<file path="src/rtl/mips_shift_pkg.sv">
// Shared op encodings, FSM states and default widths for the serial shifter.
// Rotate decode depends on MIPS_SHIFTER_ROTATE_EN; without it ROR/ROL behave as LOAD.
package mips_shift_pkg;

    localparam int WIDTH_DEF   = 32;
    localparam int SHAMT_W_DEF = 5;

    localparam logic [2:0] SH_NOP  = 3'b000;
    localparam logic [2:0] SH_LOAD = 3'b001;
    localparam logic [2:0] SH_SLL  = 3'b010;
    localparam logic [2:0] SH_SRL  = 3'b011;
    localparam logic [2:0] SH_SRA  = 3'b100;
    localparam logic [2:0] SH_ROR  = 3'b101;
    localparam logic [2:0] SH_ROL  = 3'b110;
    localparam logic [2:0] SH_NOP2 = 3'b111;

    typedef enum logic [1:0] {
        ST_IDLE  = 2'd0,
        ST_SHIFT = 2'd1,
        ST_DONE  = 2'd2
    } state_t;

    // True for ops that spend cycles in SHIFT when shamt is nonzero.
    function automatic logic is_shift_op(input logic [2:0] op);
        case (op)
            SH_SLL, SH_SRL, SH_SRA: is_shift_op = 1'b1;
`ifdef MIPS_SHIFTER_ROTATE_EN
            SH_ROR, SH_ROL:         is_shift_op = 1'b1;
`endif
            default:                is_shift_op = 1'b0;
        endcase
    endfunction

    // Everything except the two NOP codes captures the operand.
    function automatic logic op_loads(input logic [2:0] op);
        op_loads = (op != SH_NOP) && (op != SH_NOP2);
    endfunction

endpackage

</file>
<file path="src/rtl/shift_step.sv">
// Single-bit shift/rotate step of the result register, purely combinational, zero latency.
// No handshake; rotate cases exist only with MIPS_SHIFTER_ROTATE_EN.
module shift_step
    import mips_shift_pkg::*;
#(
    parameter int WIDTH = WIDTH_DEF
) (
    input  logic [WIDTH-1:0] sr_i,
    input  logic [2:0]       op_i,
    output logic [WIDTH-1:0] sr_o
);

    always_comb begin
        sr_o = sr_i;
        case (op_i)
            SH_SLL: sr_o = {sr_i[WIDTH-2:0], 1'b0};
            SH_SRL: sr_o = {1'b0, sr_i[WIDTH-1:1]};
            SH_SRA: sr_o = {sr_i[WIDTH-1], sr_i[WIDTH-1:1]};
`ifdef MIPS_SHIFTER_ROTATE_EN
            SH_ROR: sr_o = {sr_i[0], sr_i[WIDTH-1:1]};
            SH_ROL: sr_o = {sr_i[WIDTH-2:0], sr_i[WIDTH-1]};
`endif
            default: sr_o = sr_i;
        endcase
    end

endmodule

</file>
<file path="src/rtl/mips_serial_shifter.sv">
// Serial shifter: one bit per clock, start/busy/done handshake; optional rotates via MIPS_SHIFTER_ROTATE_EN.
// Latency: shamt+1 cycles from accepted start to done (1 for LOAD/NOP/shamt=0).
// Backpressure: start is ignored while busy; a start during DONE is accepted back-to-back.
module mips_serial_shifter
    import mips_shift_pkg::*;
#(
    parameter int WIDTH   = WIDTH_DEF,
    parameter int SHAMT_W = SHAMT_W_DEF
) (
    input  logic               clk,
    input  logic               reset,
    input  logic               start,
    input  logic [2:0]         op,
    input  logic [SHAMT_W-1:0] shamt,
    input  logic [WIDTH-1:0]   data_in,
    output logic [WIDTH-1:0]   data_out,
    output logic               busy,
    output logic               done
);

    state_t             state_q, state_d;
    logic [WIDTH-1:0]   sr_q, sr_d;
    logic [SHAMT_W-1:0] cnt_q, cnt_d;
    logic [2:0]         op_q, op_d;
    logic [WIDTH-1:0]   sr_step;
    logic               accept;

    shift_step #(.WIDTH(WIDTH)) u_step (
        .sr_i (sr_q),
        .op_i (op_q),
        .sr_o (sr_step)
    );

    assign accept = start && ((state_q == ST_IDLE) || (state_q == ST_DONE));

    always_comb begin
        state_d = state_q;
        sr_d    = sr_q;
        cnt_d   = cnt_q;
        op_d    = op_q;
        if (accept) begin
            op_d  = op;
            cnt_d = shamt;
            if (op_loads(op)) begin
                sr_d = data_in;
            end
            state_d = (is_shift_op(op) && (shamt != '0)) ? ST_SHIFT : ST_DONE;
        end else begin
            case (state_q)
                ST_SHIFT: begin
                    sr_d  = sr_step;
                    cnt_d = cnt_q - 1'b1;
                    if (cnt_q == {{(SHAMT_W-1){1'b0}}, 1'b1}) begin
                        state_d = ST_DONE;
                    end
                end
                ST_DONE: state_d = ST_IDLE;
                default: state_d = state_q;
            endcase
        end
    end

    // Reset discards any partial result, including mid-shift.
    always_ff @(posedge clk or posedge reset) begin
        if (reset) begin
            state_q <= ST_IDLE;
            sr_q    <= '0;
            cnt_q   <= '0;
            op_q    <= SH_NOP;
        end else begin
            state_q <= state_d;
            sr_q    <= sr_d;
            cnt_q   <= cnt_d;
            op_q    <= op_d;
        end
    end

    assign data_out = sr_q;
    assign busy     = (state_q == ST_SHIFT);
    assign done     = (state_q == ST_DONE);

endmodule

</file>
<file path="config.mk">
export PLATFORM = asap7
export DESIGN_NAME = mips_serial_shifter
export DESIGN_NICKNAME = d
export VERILOG_FILES = /design/src/rtl/mips_shift_pkg.sv /design/src/rtl/shift_step.sv /design/src/rtl/mips_serial_shifter.sv
export SDC_FILE = /design/constraint.sdc
export NUM_CORES = 1
export LEC_CHECK = 0
export ABC_AREA = 1
export BUFFER_PORTS_ARGS = -buffer_cell BUFx2_ASAP7_75t_R
export CORE_MARGIN = 2.5
export CORE_UTILIZATION = 52
export CORNER = BC
export CTS_CLUSTER_SIZE = 20
export DETAILED_ROUTE_END_ITERATION = 10
export PLACE_DENSITY_LB_ADDON = 0.15
export REMOVE_ABC_BUFFERS = 1
export SYNTH_ARGS = -nofsm -noshare
export SYNTH_HDL_FRONTEND = slang
export SYNTH_SLANG_ARGS = --single-unit
</file>
<file path="constraint.sdc">
# times in ps, capacitances in fF
create_clock -name clk -period 172 [get_ports clk]
set_clock_uncertainty 15 [all_clocks]
set_input_delay 34.4 -clock clk [delete_from_list [all_inputs] [get_ports clk]]
set_output_delay 34.4 -clock clk [all_outputs]
set_load 10 [all_outputs]
</file>
# After elaboration in Yosys (flattened, before gate mapping)
# Cells that the tools add are included.
op_classes:
  addsub: 1
  n_eq_ne: 13
  mux: 12
  reduce_logical: 15
ops:
  columns: ["operator", "n"]
  rows:
  - ["$mux W32", 3]
  - ["$pmux W32 S3", 1]
  - ["$eq A3 B2 Y1 const B", 4]
  - ["$mux W5", 2]
  - ["$reduce_bool A3 Y1", 3]
  - ["$eq A3 B3 Y1 const B", 2]
  - ["$mux W2", 3]
  - ["$eq A5 B1 Y1 const B", 1]
  - ["$reduce_bool A5 Y1", 1]
  - ["$sub A5 B1 Y5 const B", 1]
  - ["$pmux W2 S2", 1]
  - ["$reduce_and A4 Y1", 1]
  - ["$reduce_bool A4 Y1", 1]
  - ["$logic_and A1 B1 Y1", 3]
  - ["$ne A3 B1 Y1 const B", 1]
  - ["$ne A3 B3 Y1 const B", 1]
  - ["$reduce_and A3 Y1", 1]
  - ["$reduce_or A3 Y1", 1]
  - ["$eq A2 B1 Y1 const B", 1]
  - ["$eq A2 B2 Y1 const B", 1]
  - ["$logic_not A2 Y1", 1]
  - ["$mux W1", 2]
  - ["$ne A2 B1 Y1 const B", 1]
  - ["$ne A2 B2 Y1 const B", 1]
  - ["3 further kinds", 3]
totals:
  ff_bits: 42
  inputBits: 43
  out_inout_bits: 34

# Depth between registers and ports, before layout
# Gate-level depths: netlist (run 1).
logic_depth:
  word_depth: 7
  depth_mapped: 9
  depth_no_buf: 7

# Modules after synthesis
# From an unflattened synthesis (run 1), not the netlist that was laid out.
unflattened:
  cells_unflattened: 506
  area_unflattened_um2: 71.369
modules_own_cells:
  columns: ["module", "n_inst", "cells_each", "area_per_inst_um2", "seq_area_each_um2"]
  rows:
  - ["mips_serial_shifter", 1, 360, 45.038, 15.921]
  - ["shift_step", 1, 146, 26.331, 0.000]

# Worst setup path after synthesis (run 1)
# OpenSTA, ideal clock, no wires.
synth_timing:
  kind: "flip-flop to flip-flop"
  startpoint: "register state_q[1]"
  endpoint: "register sr_q[1], in the netlist data_out[1]"
  arrival_ps: 180.8
  required_ps: 141.9
  slack_ps: -38.9
  path_stages_with_launch: 8
  n_path_buf: 1
  path_cell_list: "DFFASRHQNx1 > INVx2 > NOR2x2 > NOR2x1 > AOI21x1 > BUFx4f > NAND3x1 > OAI21x1"
synth_via:
  word_cells_on_any_way: 10
  classes_between: "eq/ne (3); mux (1); reduce/logical (6)"
synth_rtl:
  columns: ["element", "line", "source"]
  rows:
  - ["start: declaration", "mips_serial_shifter.sv:21", "state_t state_q, state_d;"]
  - ["start signal: assignment", "mips_serial_shifter.sv:71", "state_q <= state_d;"]
  - ["$eq A2 B1 Y1", null, null]
  - ["named net busy", "mips_serial_shifter.sv:17", "output logic busy,"]
  - ["$reduce_bool A2 Y1 (no source line)", null, null]
  - ["$reduce_and A3 Y1 (no source line)", null, null]
  - ["end signal: assignment", "mips_serial_shifter.sv:72", "sr_q <= sr_d;"]
  - ["end: declaration", "mips_serial_shifter.sv:22", "logic [WIDTH-1:0] sr_q, sr_d;"]
# The timed path passes the listed nets, and every way through them passes these cells.
# A chain may end at the register's enable or synchronous reset.

# Worst setup path after layout (run 1)
layout_timing:
  startpoint: "register state_q[0]"
  endpoint: "output port done"
layout_via:
  elab_chain_len: 1
layout_rtl:
  columns: ["element", "line", "source"]
  rows:
  - ["$eq A2 B2 Y1", "mips_serial_shifter.sv:80", "assign done = (state_q == ST_DONE);"]
  - ["end: declaration", "mips_serial_shifter.sv:18", "output logic done"]
# Every way passes these cells.

==> metrics.txt, run 1 <==
status complete, but fails checks; failing checks setup timing; Die H 15.14 um; Final ANT Viol Nets 0; Worst setup EP type primary output; Finished Layout Cells 741; period utilization 1.244; area occupied by multi-input gates 34.58 um^2; crit-path most repeated cell BUFx6f; synth top area cells DFFASRHQNx1 30%, OAI21x1 29%, NAND3x1 9.0%; first-pass GRT wire length about 2200 um; dpl cells between 600 and 700; setup violators final 53; power density over the cells 6135 nW/um^2; RSZ-0062 raised after global routing true; Detailed Place HPWL around 1000 um; critical path class reg -> out; CTS tree done; Syn Inst Count 408; CP Max Fanout 4; reg2reg start state_q[0]; Routed WL 1677 um; worst reg-to-reg path cell count 8; hold_ws roughly 1.5 ps; Tot Pwr just over 0.5 mW; Routed wire per std cell 2.263 um; setup ws final -41.88 ps; layout net count 711; clock sink count 42; drt initial violations 97; top-area cell type share of the netlist area 0.2975; leading area contributor after synthesis DFFASRHQNx1; Tightest Hold Check Type in -> async; share of layout cells above drive strength 1 0.5247; H-tree depth 2; synthesized area 53.51 um^2; number of hold violations in the final report 0; port bufs 76; Seq pwr share 0.394; clk slew on worst S/H paths about 33 ps; Die Area approximately 230 um^2; Clk Tree Root Cell BUFx2; latest clock arrival within the worst-skew pair 44 ps; Startpoint Class flip-flop; leakage dissipation 74.69 nW; diode count 0; number of CTS-inserted buffers 5; Crit path largest cell delay 56 ps; worst endpoint required time 123 ps; Slew HR 0.7464; Site Rows 36; DR pass1 iterations 4; Reg2Reg Setup Slack -37 ps; Final Max Slew Viols 0; Clock Tree Buf Depth 2; Slew @ Worst Pin 81.16 ps; r2r endpoint data_out[11]; Area Overhead vs Synth 57.90%; die width 15.14 um; Slowest cell on crit path DFFASRHQNx1; Reg area around 16 um^2; Final Critical Period 213.9 ps; P_int 0.3507 mW; via count approximately 5000; DR vias/cell around 6.8; largest net degree at the start of global routing 43; Sw Share 0.3233; I/O pin count 77; critical path, cell by cell BUFx6f > BUFx6f > INVx4 > NOR2x2 > BUFx6f; Critical Path AT approximately 160 ps; initial core utilization 0.5452; Yosys warning count 1; filler cell count 371; f_max 4.675 GHz; P_sw 0.1676 mW; Residual DRC 0; Worst VDD drop 3461 uV; Core Box Area roughly 100 um^2; post-synthesis register bit count 42; logic gate share of total power 0.108; clock share of power 0.498; Worst Setup SP state_q[0]; register area share after synthesis 0.2975; gp weighted congestion roughly 0.54; number of global-route vias before repair 4444; syn avg cell area 0.1311 um^2; MaxCap Viol Count 0; GRT Overall Usage 0.07413; count of cell types in the netlist 28; Remaining Overflow, GRT 0; end point of the critical path done
-- how the worst min path moves through the flow --
stage / startpoint / to / slack [ps] / cells past startpoint
after detailed placement: cnt_q[4] / cnt_q[4] / 25 / 1
after global routing: data_in[31] / data_out[31] / -0.3 / 4
final: reset / state_q[1] / 2 / 4
after global placement: cnt_q[4] / cnt_q[4] / 24 / 1
after floorplan: shamt[1] / cnt_q[1] / 21 / 2
after CTS: shamt[2] / cnt_q[2] / 0.5 / 3
-- layer usage --
metal | wire [um] | up-vias | GRT usage
M7 | 0 | - | 0
M6 | 0 | 0 | 0
M2 | 515 | 2713 | 0.1579
M3 | 876 | 386 | 0.1491
M5 | 85 | 0 | 0.02561
M1 | - | 1836 | -
M4 | 200 | 68 | 0.02755
-- layout make-up --
type | count | share of cell area
Inverter | 47 | 0.03123
Sequential cell | 42 | 0.1884
Clock inverter | 1 | 0.0008628
Timing Repair Buffer | 247 | 0.3137
Tap cell | 72 | 0.02485
Multi-Input combinational cell | 283 | 0.4093
Clock buffer | 7 | 0.009836
Tie cell | 42 | 0.02174
-- registers in the layout (all words and copies together) (netlist names) --
register	flops
op_q	3
state_q	2
data_out	32
cnt_q	5
-- synth_stat cells, drive strengths merged --
cell type,instances
NOR3,1
XNOR2,1
DFFASRHQN,42
OR2,30
NAND2,8
NAND3,30
OAI21,131
NOR2,18
BUF,35
AOI22,2
INV,47
TIEHI,1
OR3,2
OA21,5
AOI21,39
AO21,6
XOR2,1
AND3,4
AO32,1
OR4,1
AND2,2
OAI22,1
-- cells in the final DEF, fill, tap and decap left out, types with 10 or more instances in the layout --
| master | count |
|---|---|
| NOR2x1 | 13 |
| INVx1 | 10 |
| DFFASRHQNx1 | 42 |
| AOI21x1 | 39 |
| NAND3x2 | 13 |
| BUFx6f | 65 |
| INVx2 | 35 |
| BUFx12f | 10 |
| BUFx3 | 116 |
| OAI21x1 | 131 |
| OR2x2 | 30 |
| BUFx2 | 59 |
| TIEHIx1 | 42 |
| NAND3x1 | 17 |
-- power by group through the flow --
stage | registers (mW) | clock network (mW) | logic [mW]
2_1_floorplan | 0.211 | 0 | 0.0193
3_3_place_gp | 0.211 | 0 | 0.0487
3_5_place_dp | 0.211 | 0 | 0.0493
4_1_cts | 0.204 | 0.257 | 0.0537
5_1_grt | 0.204 | 0.267 | 0.0586
6_report | 0.204 | 0.258 | 0.0559
-- metrics by stage --
stage / setup slack, ps / TNS, ps / utilization / instance area, um^2
floorplan: -227.7 / -7378 / - / 52.43
global placement: -21.56 / -713.5 / 0.6797 / 66.72
detailed placement: -25.33 / -832.0 / 0.6797 / 66.72
CTS: -42.16 / -1309 / 0.7840 / 76.95
global route: -46.55 / -1496 / 0.8608 / 84.49
finish: -41.88 / -1219 / 0.8608 / 84.49
-- what timing repair did --
item                                   4_1_cts  5_1_grt
setup buffers                               55       42
setup endpoints to repair                   71       72
gates resized for setup                    152       57
gates cloned                                 4        6
pin swaps                                    1       12
endpoints found under the hold margin       49        0
hold buffers                                 9        0
-- logic make-up (layout without fill, tap and decap cells) --
kind of cell / after synthesis / in the layout / synth area share
AO/OA/AOI/OAI: 185 / 185 / 0.4003
other: 1 / 42 / 0.0008174
AND/OR/NAND/NOR: 96 / 96 / 0.2027
XOR/XNOR: 2 / 2 / 0.005995
buffers and inverters: 82 / 302 / 0.09264
flip-flops: 42 / 42 / 0.2975
-- worst max-delay path: cells and delay by family (launching register included) --
kind	cells	cell delay [ps]
DFF	1	56
and+or+nand+nor	1	6
buffers and inverters	4	56
(Power assumes the default switching activity.)
==> inputs of run 2 (changes only) <==
--- a/config.mk
+++ b/config.mk
@@ -8,12 +8,13 @@
 export ABC_AREA = 1
 export BUFFER_PORTS_ARGS = -buffer_cell BUFx2_ASAP7_75t_R
 export CORE_MARGIN = 2.5
-export CORE_UTILIZATION = 52
+export CORE_UTILIZATION = 55
 export CORNER = BC
 export CTS_CLUSTER_SIZE = 20
 export DETAILED_ROUTE_END_ITERATION = 10
 export PLACE_DENSITY_LB_ADDON = 0.15
 export REMOVE_ABC_BUFFERS = 1
+export SKIP_LAST_GASP = 1
 export SYNTH_ARGS = -nofsm -noshare
 export SYNTH_HDL_FRONTEND = slang
 export SYNTH_SLANG_ARGS = --single-unit
==> constraint.sdc (replaced) <==
# times in ps, capacitances in fF
create_clock -name clk -period 270 [get_ports clk]
set_clock_uncertainty 15 [all_clocks]
set_input_delay 54 -clock clk [delete_from_list [all_inputs] [get_ports clk]]
set_output_delay 54 -clock clk [all_outputs]
set_load 10 [all_outputs]
==> metrics.txt, run 2 (same netlist as run 1, synthesis figures left out) <==
status completed; M3 Usage GRT 0.1253 (-0.02387); initial core utilization 0.5793 (+0.03417); Core Util, Final 0.6832 (-0.1776); Slew @ Worst Pin 118.9 ps (+37.74 ps); Tot Pwr 0.3201 mW (-38%); share of layout cells above drive strength 1 0.2843 (-0.2403); DR pass1 iterations 3 (-1); Final ANT Viol Nets 0 (unchanged); Core Box Area 92.36 um^2 (-5.9%); Die Area 220.9 um^2 (-3.7%); Seq pwr share 0.406 (+0.012); fin area 63.10 um^2 (-25%); setup ws final 12.94 ps (+54.83 ps); Worst VDD drop 2311 uV (-33%); clk slew on worst S/H paths 31 ps (-3 ps); via count 3988 (-20%); max reg flops 32 (unchanged); critical path, cell by cell NAND2x2 > OAI21x1 > INVx2 > NAND2x2 > BUFx3 > NAND3x1 > OAI21x1; Detailed Place HPWL 917.4 um (-8.0%); H-tree depth 2 (unchanged); CP Max Fanout 31 (+27); MaxCap Viol Count 0 (unchanged); Worst setup EP type flip-flop; port bufs 76 (unchanged); leakage dissipation 42.53 nW (-43%); first-pass GRT wire length 1894 um (-15%); clock sink count 42 (unchanged); largest net degree at the start of global routing 43 (unchanged); GRT Overall Usage 0.06403 (-0.01010); Routed WL 1179 um (-30%); Area Overhead vs Synth 17.93%; gp weighted congestion 0.5448 (+1.4%); power density over the cells 5072 nW/um^2 (-17%); critical path class reg -> reg; Slew HR 0.6285 (-0.1179); RSZ-0062 raised after global routing false; Clock Tree Buf Depth 2 (unchanged); logic gate share of total power 0.093 (-0.015); layout net count 559 (-21%); CTS tree done; Site Rows 35 (-2.8%); latest clock arrival within the worst-skew pair 42 ps (-2 ps); hold buffer count at CTS 0 (-9); most common cell after layout, fill and taps aside OAI21x1; I/O pin count 77 (unchanged); f_max 3.890 GHz; Setup WS pre-CTS 22.50 ps (+47.84 ps); Final Max Slew Viols 0 (unchanged); filler cell count 539 (+45%); Slowest cell on crit path DFFASRHQNx1; Routed wire per std cell 2.009 um (-11%); worst endpoint required time 293 ps (+170 ps); clock share of power 0.501 (+0.003); number of global-route vias before repair 3709 (-17%); diode count 0 (unchanged); most frequent cells in the layout 131 x OAI21x1, 81 x BUFx2, 45 x INVx1; grt M4 use 0.02745 (-0.0001020); busiest metal layer after global routing M2; Cell Area, Placed 62.20 um^2 (-6.8%); CP delay by family, top flip-flops; Sw Share 0.3133 (-0.009945); DR vias/cell 6.794 (+0.62%); Startpoint Class flip-flop; post_cts resized 0 (-100%); Final Critical Period 257.1 ps; drt initial violations 53 (-45%); Residual DRC 0 (unchanged); number of hold violations in the final report 0 (unchanged); P_int 0.2197 mW (-37%); Fin Setup TNS 0 ps (+1219 ps); Global Route M2 Usage 0.1372 (-0.02072); Remaining Overflow, GRT 0 (unchanged); Critical Path AT 280 ps (+115 ps); postcts setup bufs 0 (-100%); die width 14.86 um (-1.9%); Buf/Inv on CP 2 (-2); Tightest Hold Check Type in -> reg; number of CTS-inserted buffers 5 (unchanged); setup violators final 0 (-100%); period utilization 0.9521; Crit path largest cell delay 70 ps (+14 ps); Clk Tree Root Cell BUFx2; Die H 14.86 um (-1.9%); P_sw 0.1003 mW (-40%)
==> run 2: cell types whose count changed in the layout (fill, tap and decap cells not counted), moves of 4 or more <==
cell     before  now
BUFx12f      10    0
BUFx2        59   81
BUFx3       116   10
BUFx6f       65    9
INVx1        10   45
INVx2        35    2
NAND3x1      17   30
NAND3x2      13    0
NOR2x1       13   17
NOR2x2        5    1
==> run 2: worst paths after layout <==
| kind | startpoint | endpoint | slack [ps] | cells after the start |
|---|---|---|---|---|
| worst max register to register | state_q[0] | data_out[18] | 13 | 7 |
| worst min-delay path | shamt[1] | cnt_q[1] | 8 | 3 |
| worst min register to register | cnt_q[4] | cnt_q[4] | 26 | 1 |
| min in group asynchronous | reset | data_out[29] | 22 | 3 |
| max in group asynchronous | reset | data_out[11] | 188 | 3 |
| worst max-delay path | state_q[0] | data_out[18] | 13 | 7 |
==> run 2: worst min-delay path: cells and delay by family <==
family / cells / cell delay [ps]
buffers and inverters: 1 / 12
AOI/OAI and AO/OA: 2 / 14
==> run 2: cell type report <==
type,count,area (um^2),area share
Tap cell,70,2.041,0.03235
Multi-Input combinational cell,283,32.59,0.5164
Timing Repair Buffer,95,7.727,0.1225
Clock inverter,1,0.07290,0.001155
Tie cell,42,1.837,0.02911
Sequential cell,42,15.92,0.2523
Clock buffer,7,0.8311,0.01317
Inverter,47,2.085,0.03304
==> run 2: through the flow <==
stage | hold slack [ps] | std cells
after floorplan | 22.94 | 414
after global placement | 24.44 | 579
after detailed placement | 24.40 | 579
after CTS | 7.257 | 587
after global routing | 4.691 | 587
final | 8.159 | 587
==> run 2: per-layer routing <==
layer,vias up,wire [um]
M7,-,0
M6,0,0
M5,0,56
M4,49,128
M3,232,576
M2,2164,418
M1,1543,-
==> run 2: power by group through the flow <==
stage / Sequential [mW] / Clock (mW) / Combinational (mW)
2_1_floorplan: 0.135 / 0 / 0.0123
3_3_place_gp: 0.135 / 0 / 0.0292
3_5_place_dp: 0.135 / 0 / 0.0295
4_1_cts: 0.130 / 0.162 / 0.0296
5_1_grt: 0.130 / 0.168 / 0.0317
6_report: 0.130 / 0.160 / 0.0297
==> inputs of run 3 (changes only) <==
==> constraint.sdc (replaced) <==
# times in ps, capacitances in fF
create_clock -name clk -period 270 [get_ports clk]
set_clock_uncertainty 15 [all_clocks]
set_input_delay 27 -clock clk [delete_from_list [all_inputs] [get_ports clk]]
set_output_delay 27 -clock clk [all_outputs]
set_load 10 [all_outputs]
==> metrics.txt, run 3 (same netlist as run 1, synthesis figures left out) <==
Residual DRC 0 (unchanged); Remaining Overflow, GRT 0 (unchanged); Core Util, Final 0.6859 (+0.002683); power density over the cells 4482 nW/um^2 (-12%); Slew @ Worst Pin 131.9 ps (+13.03 ps); most frequent cells in the layout 131 x OAI21x1, 95 x BUFx2, 45 x INVx1; Die H 14.86 um (unchanged); Crit path largest cell delay 69 ps (about the same); Worst setup EP type flip-flop; initial core utilization 0.5793 (unchanged); max reg flops 32 (unchanged); worst endpoint required time 292 ps (about the same); Worst Setup SP state_q[0]; period utilization 0.9611 (+0.008989); worst reg-to-reg path cell count 7 (unchanged); filler cell count 539 (unchanged); Tightest Hold Check Type in -> reg; number of CTS-inserted buffers 5 (unchanged); Worst VDD drop 1781 uV (-23%); Detailed Place HPWL 905 um (-1.4%); GRT Overall Usage 0.06549 (+0.001464); wl on M2 444 um (+6.2%); Clk Tree Root Cell BUFx2; RSZ-0062 raised after global routing false; number of hold violations in the final report 0 (unchanged); Die Area 220.9 um^2 (unchanged); DR vias/cell 6.798 (about the same); Critical Path AT 281 ps (+2 ps); CP Max Fanout 31 (unchanged); MaxCap Viol Count 0 (unchanged); M3 WL 591 um (+2.6%); CTS tree done; port bufs 76 (unchanged); Final ANT Viol Nets 0 (unchanged); Core Box Area 92.36 um^2 (unchanged); drt initial violations 65 (+23%); Routed wire per std cell 2.024 um (+0.75%); layout net count 569 (+1.8%); DR pass1 iterations 4 (+1); r2r endpoint data_out[21]; Slew HR 0.5877 (-0.04071); postcts setup bufs 0 (unchanged); Slowest cell on crit path DFFASRHQNx1; clock sink count 42 (unchanged); latest clock arrival within the worst-skew pair 41 ps (about the same); reg2reg start state_q[0]; die width 14.86 um (unchanged); clk slew on worst S/H paths 28 ps (-3 ps); Final Critical Period 259.5 ps (+2.427 ps); H-tree depth 2 (unchanged); Startpoint Class flip-flop; via count 4045 (+1.4%); gp weighted congestion 0.5461 (+0.24%); Tot Pwr 0.2839 mW (-11%); number of global-route vias before repair 3809 (+2.7%); diode count 0 (unchanged); Final Max Slew Viols 0 (unchanged); Reg2Reg Setup Slack 11 ps (-2 ps); share of layout cells above drive strength 1 0.2952 (+0.01091); Routed WL 1204 um (+2.1%); critical path, cell by cell NAND2x2 > OAI21x1 > INVx2 > NAND2x2 > BUFx3 > NAND3x1 > OAI21x1; critical path class reg -> reg; Site Rows 35 (unchanged); leakage dissipation 42.06 nW (-1.1%); most common cell after layout, fill and taps aside OAI21x1; Area Overhead vs Synth 18.39%; setup violators final 0 (unchanged); WL M4 112 um (-13%); status completed; Clock Tree Buf Depth 2 (unchanged); largest net degree at the start of global routing 43 (unchanged); first-pass GRT wire length 1937 um (+2.3%); f_max 3.854 GHz (-0.94%); end point of the critical path data_out[21]; I/O pin count 77 (unchanged)
run 3: cell types whose count changed in the layout (fill, tap and decap cells not counted), sizes merged:
| cell | delta |
|---|---|
| INV | -1 |
| BUF | +9 |
run 3: repair_timing:
action / CTS / global route
hold endpoints to repair: 13 / 1
hold buffers: 13 / 1
gates resized for setup: 0 / 0
run 3: critical path: cells and delay by family, from the launching register on:
kind | cells | cell delay [ps]
DFF | 1 | 69
and+or+nand+nor | 3 | 68
AOI/OAI and AO/OA | 2 | 27
buffers and inverters | 2 | 53
run 3: worst min path at each step:
| stage | start | to | slack [ps] | depth (start not counted) |
|---|---|---|---|---|
| after floorplan | shamt[1] | cnt_q[1] | 13 | 2 |
| after global placement | cnt_q[4] | cnt_q[4] | 24 | 1 |
| after detailed placement | cnt_q[4] | cnt_q[4] | 24 | 1 |
| after CTS | start | cnt_q[0] | 0.7 | 3 |
| after global routing | op[0] | op_q[0] | 0.4 | 4 |
| final | op[0] | op_q[0] | 2 | 4 |
run 3: stage by stage:
stage / setup WS, ps / std cells / area, um^2 / hold WS (ps) / TNS (ps)
after global routing: 6.134 / 595 / 63.35 / 0.3620 / 0
after floorplan: -129.7 / 414 / 52.43 / 13.44 / -3883
after CTS: 21.97 / 594 / 63.28 / 0.7143 / 0
after detailed placement: 26.14 / 575 / 61.79 / 24.27 / 0
after global placement: 29.98 / 575 / 61.79 / 23.68 / 0
final: 10.52 / 595 / 63.35 / 1.818 / 0
run 3: power by group:
group / switching [mW] / internal (mW) / leakage [nW]
logic: 0.0189 / 0.0154 / 37.4
registers: 0 / 0.130 / 4.26
clock network: 0.0776 / 0.0420 / 0.370
total: 0.0965 / 0.187 / 42.1
run 3: layout make-up:
class | instances | area, um^2 | share of cell area
clock buffer | 6 | 0.5395 | 0.008516
sequential | 42 | 15.92 | 0.2513
multi-input combinational | 283 | 32.59 | 0.5144
inverter | 47 | 2.085 | 0.03291
timing repair buffer | 105 | 8.340 | 0.1316
tap | 70 | 2.041 | 0.03222
tie | 42 | 1.837 | 0.02900
run 3: routing by layer:
layer	vias to the layer above	part of all wire	GRT usage
M1	1561	-	-
M2	2226	0.37	0.1441
M3	211	0.49	0.1302
M4	47	0.093	0.02343
M5	0	0.046	0.01993
M6	0	0	0
M7	-	0	0
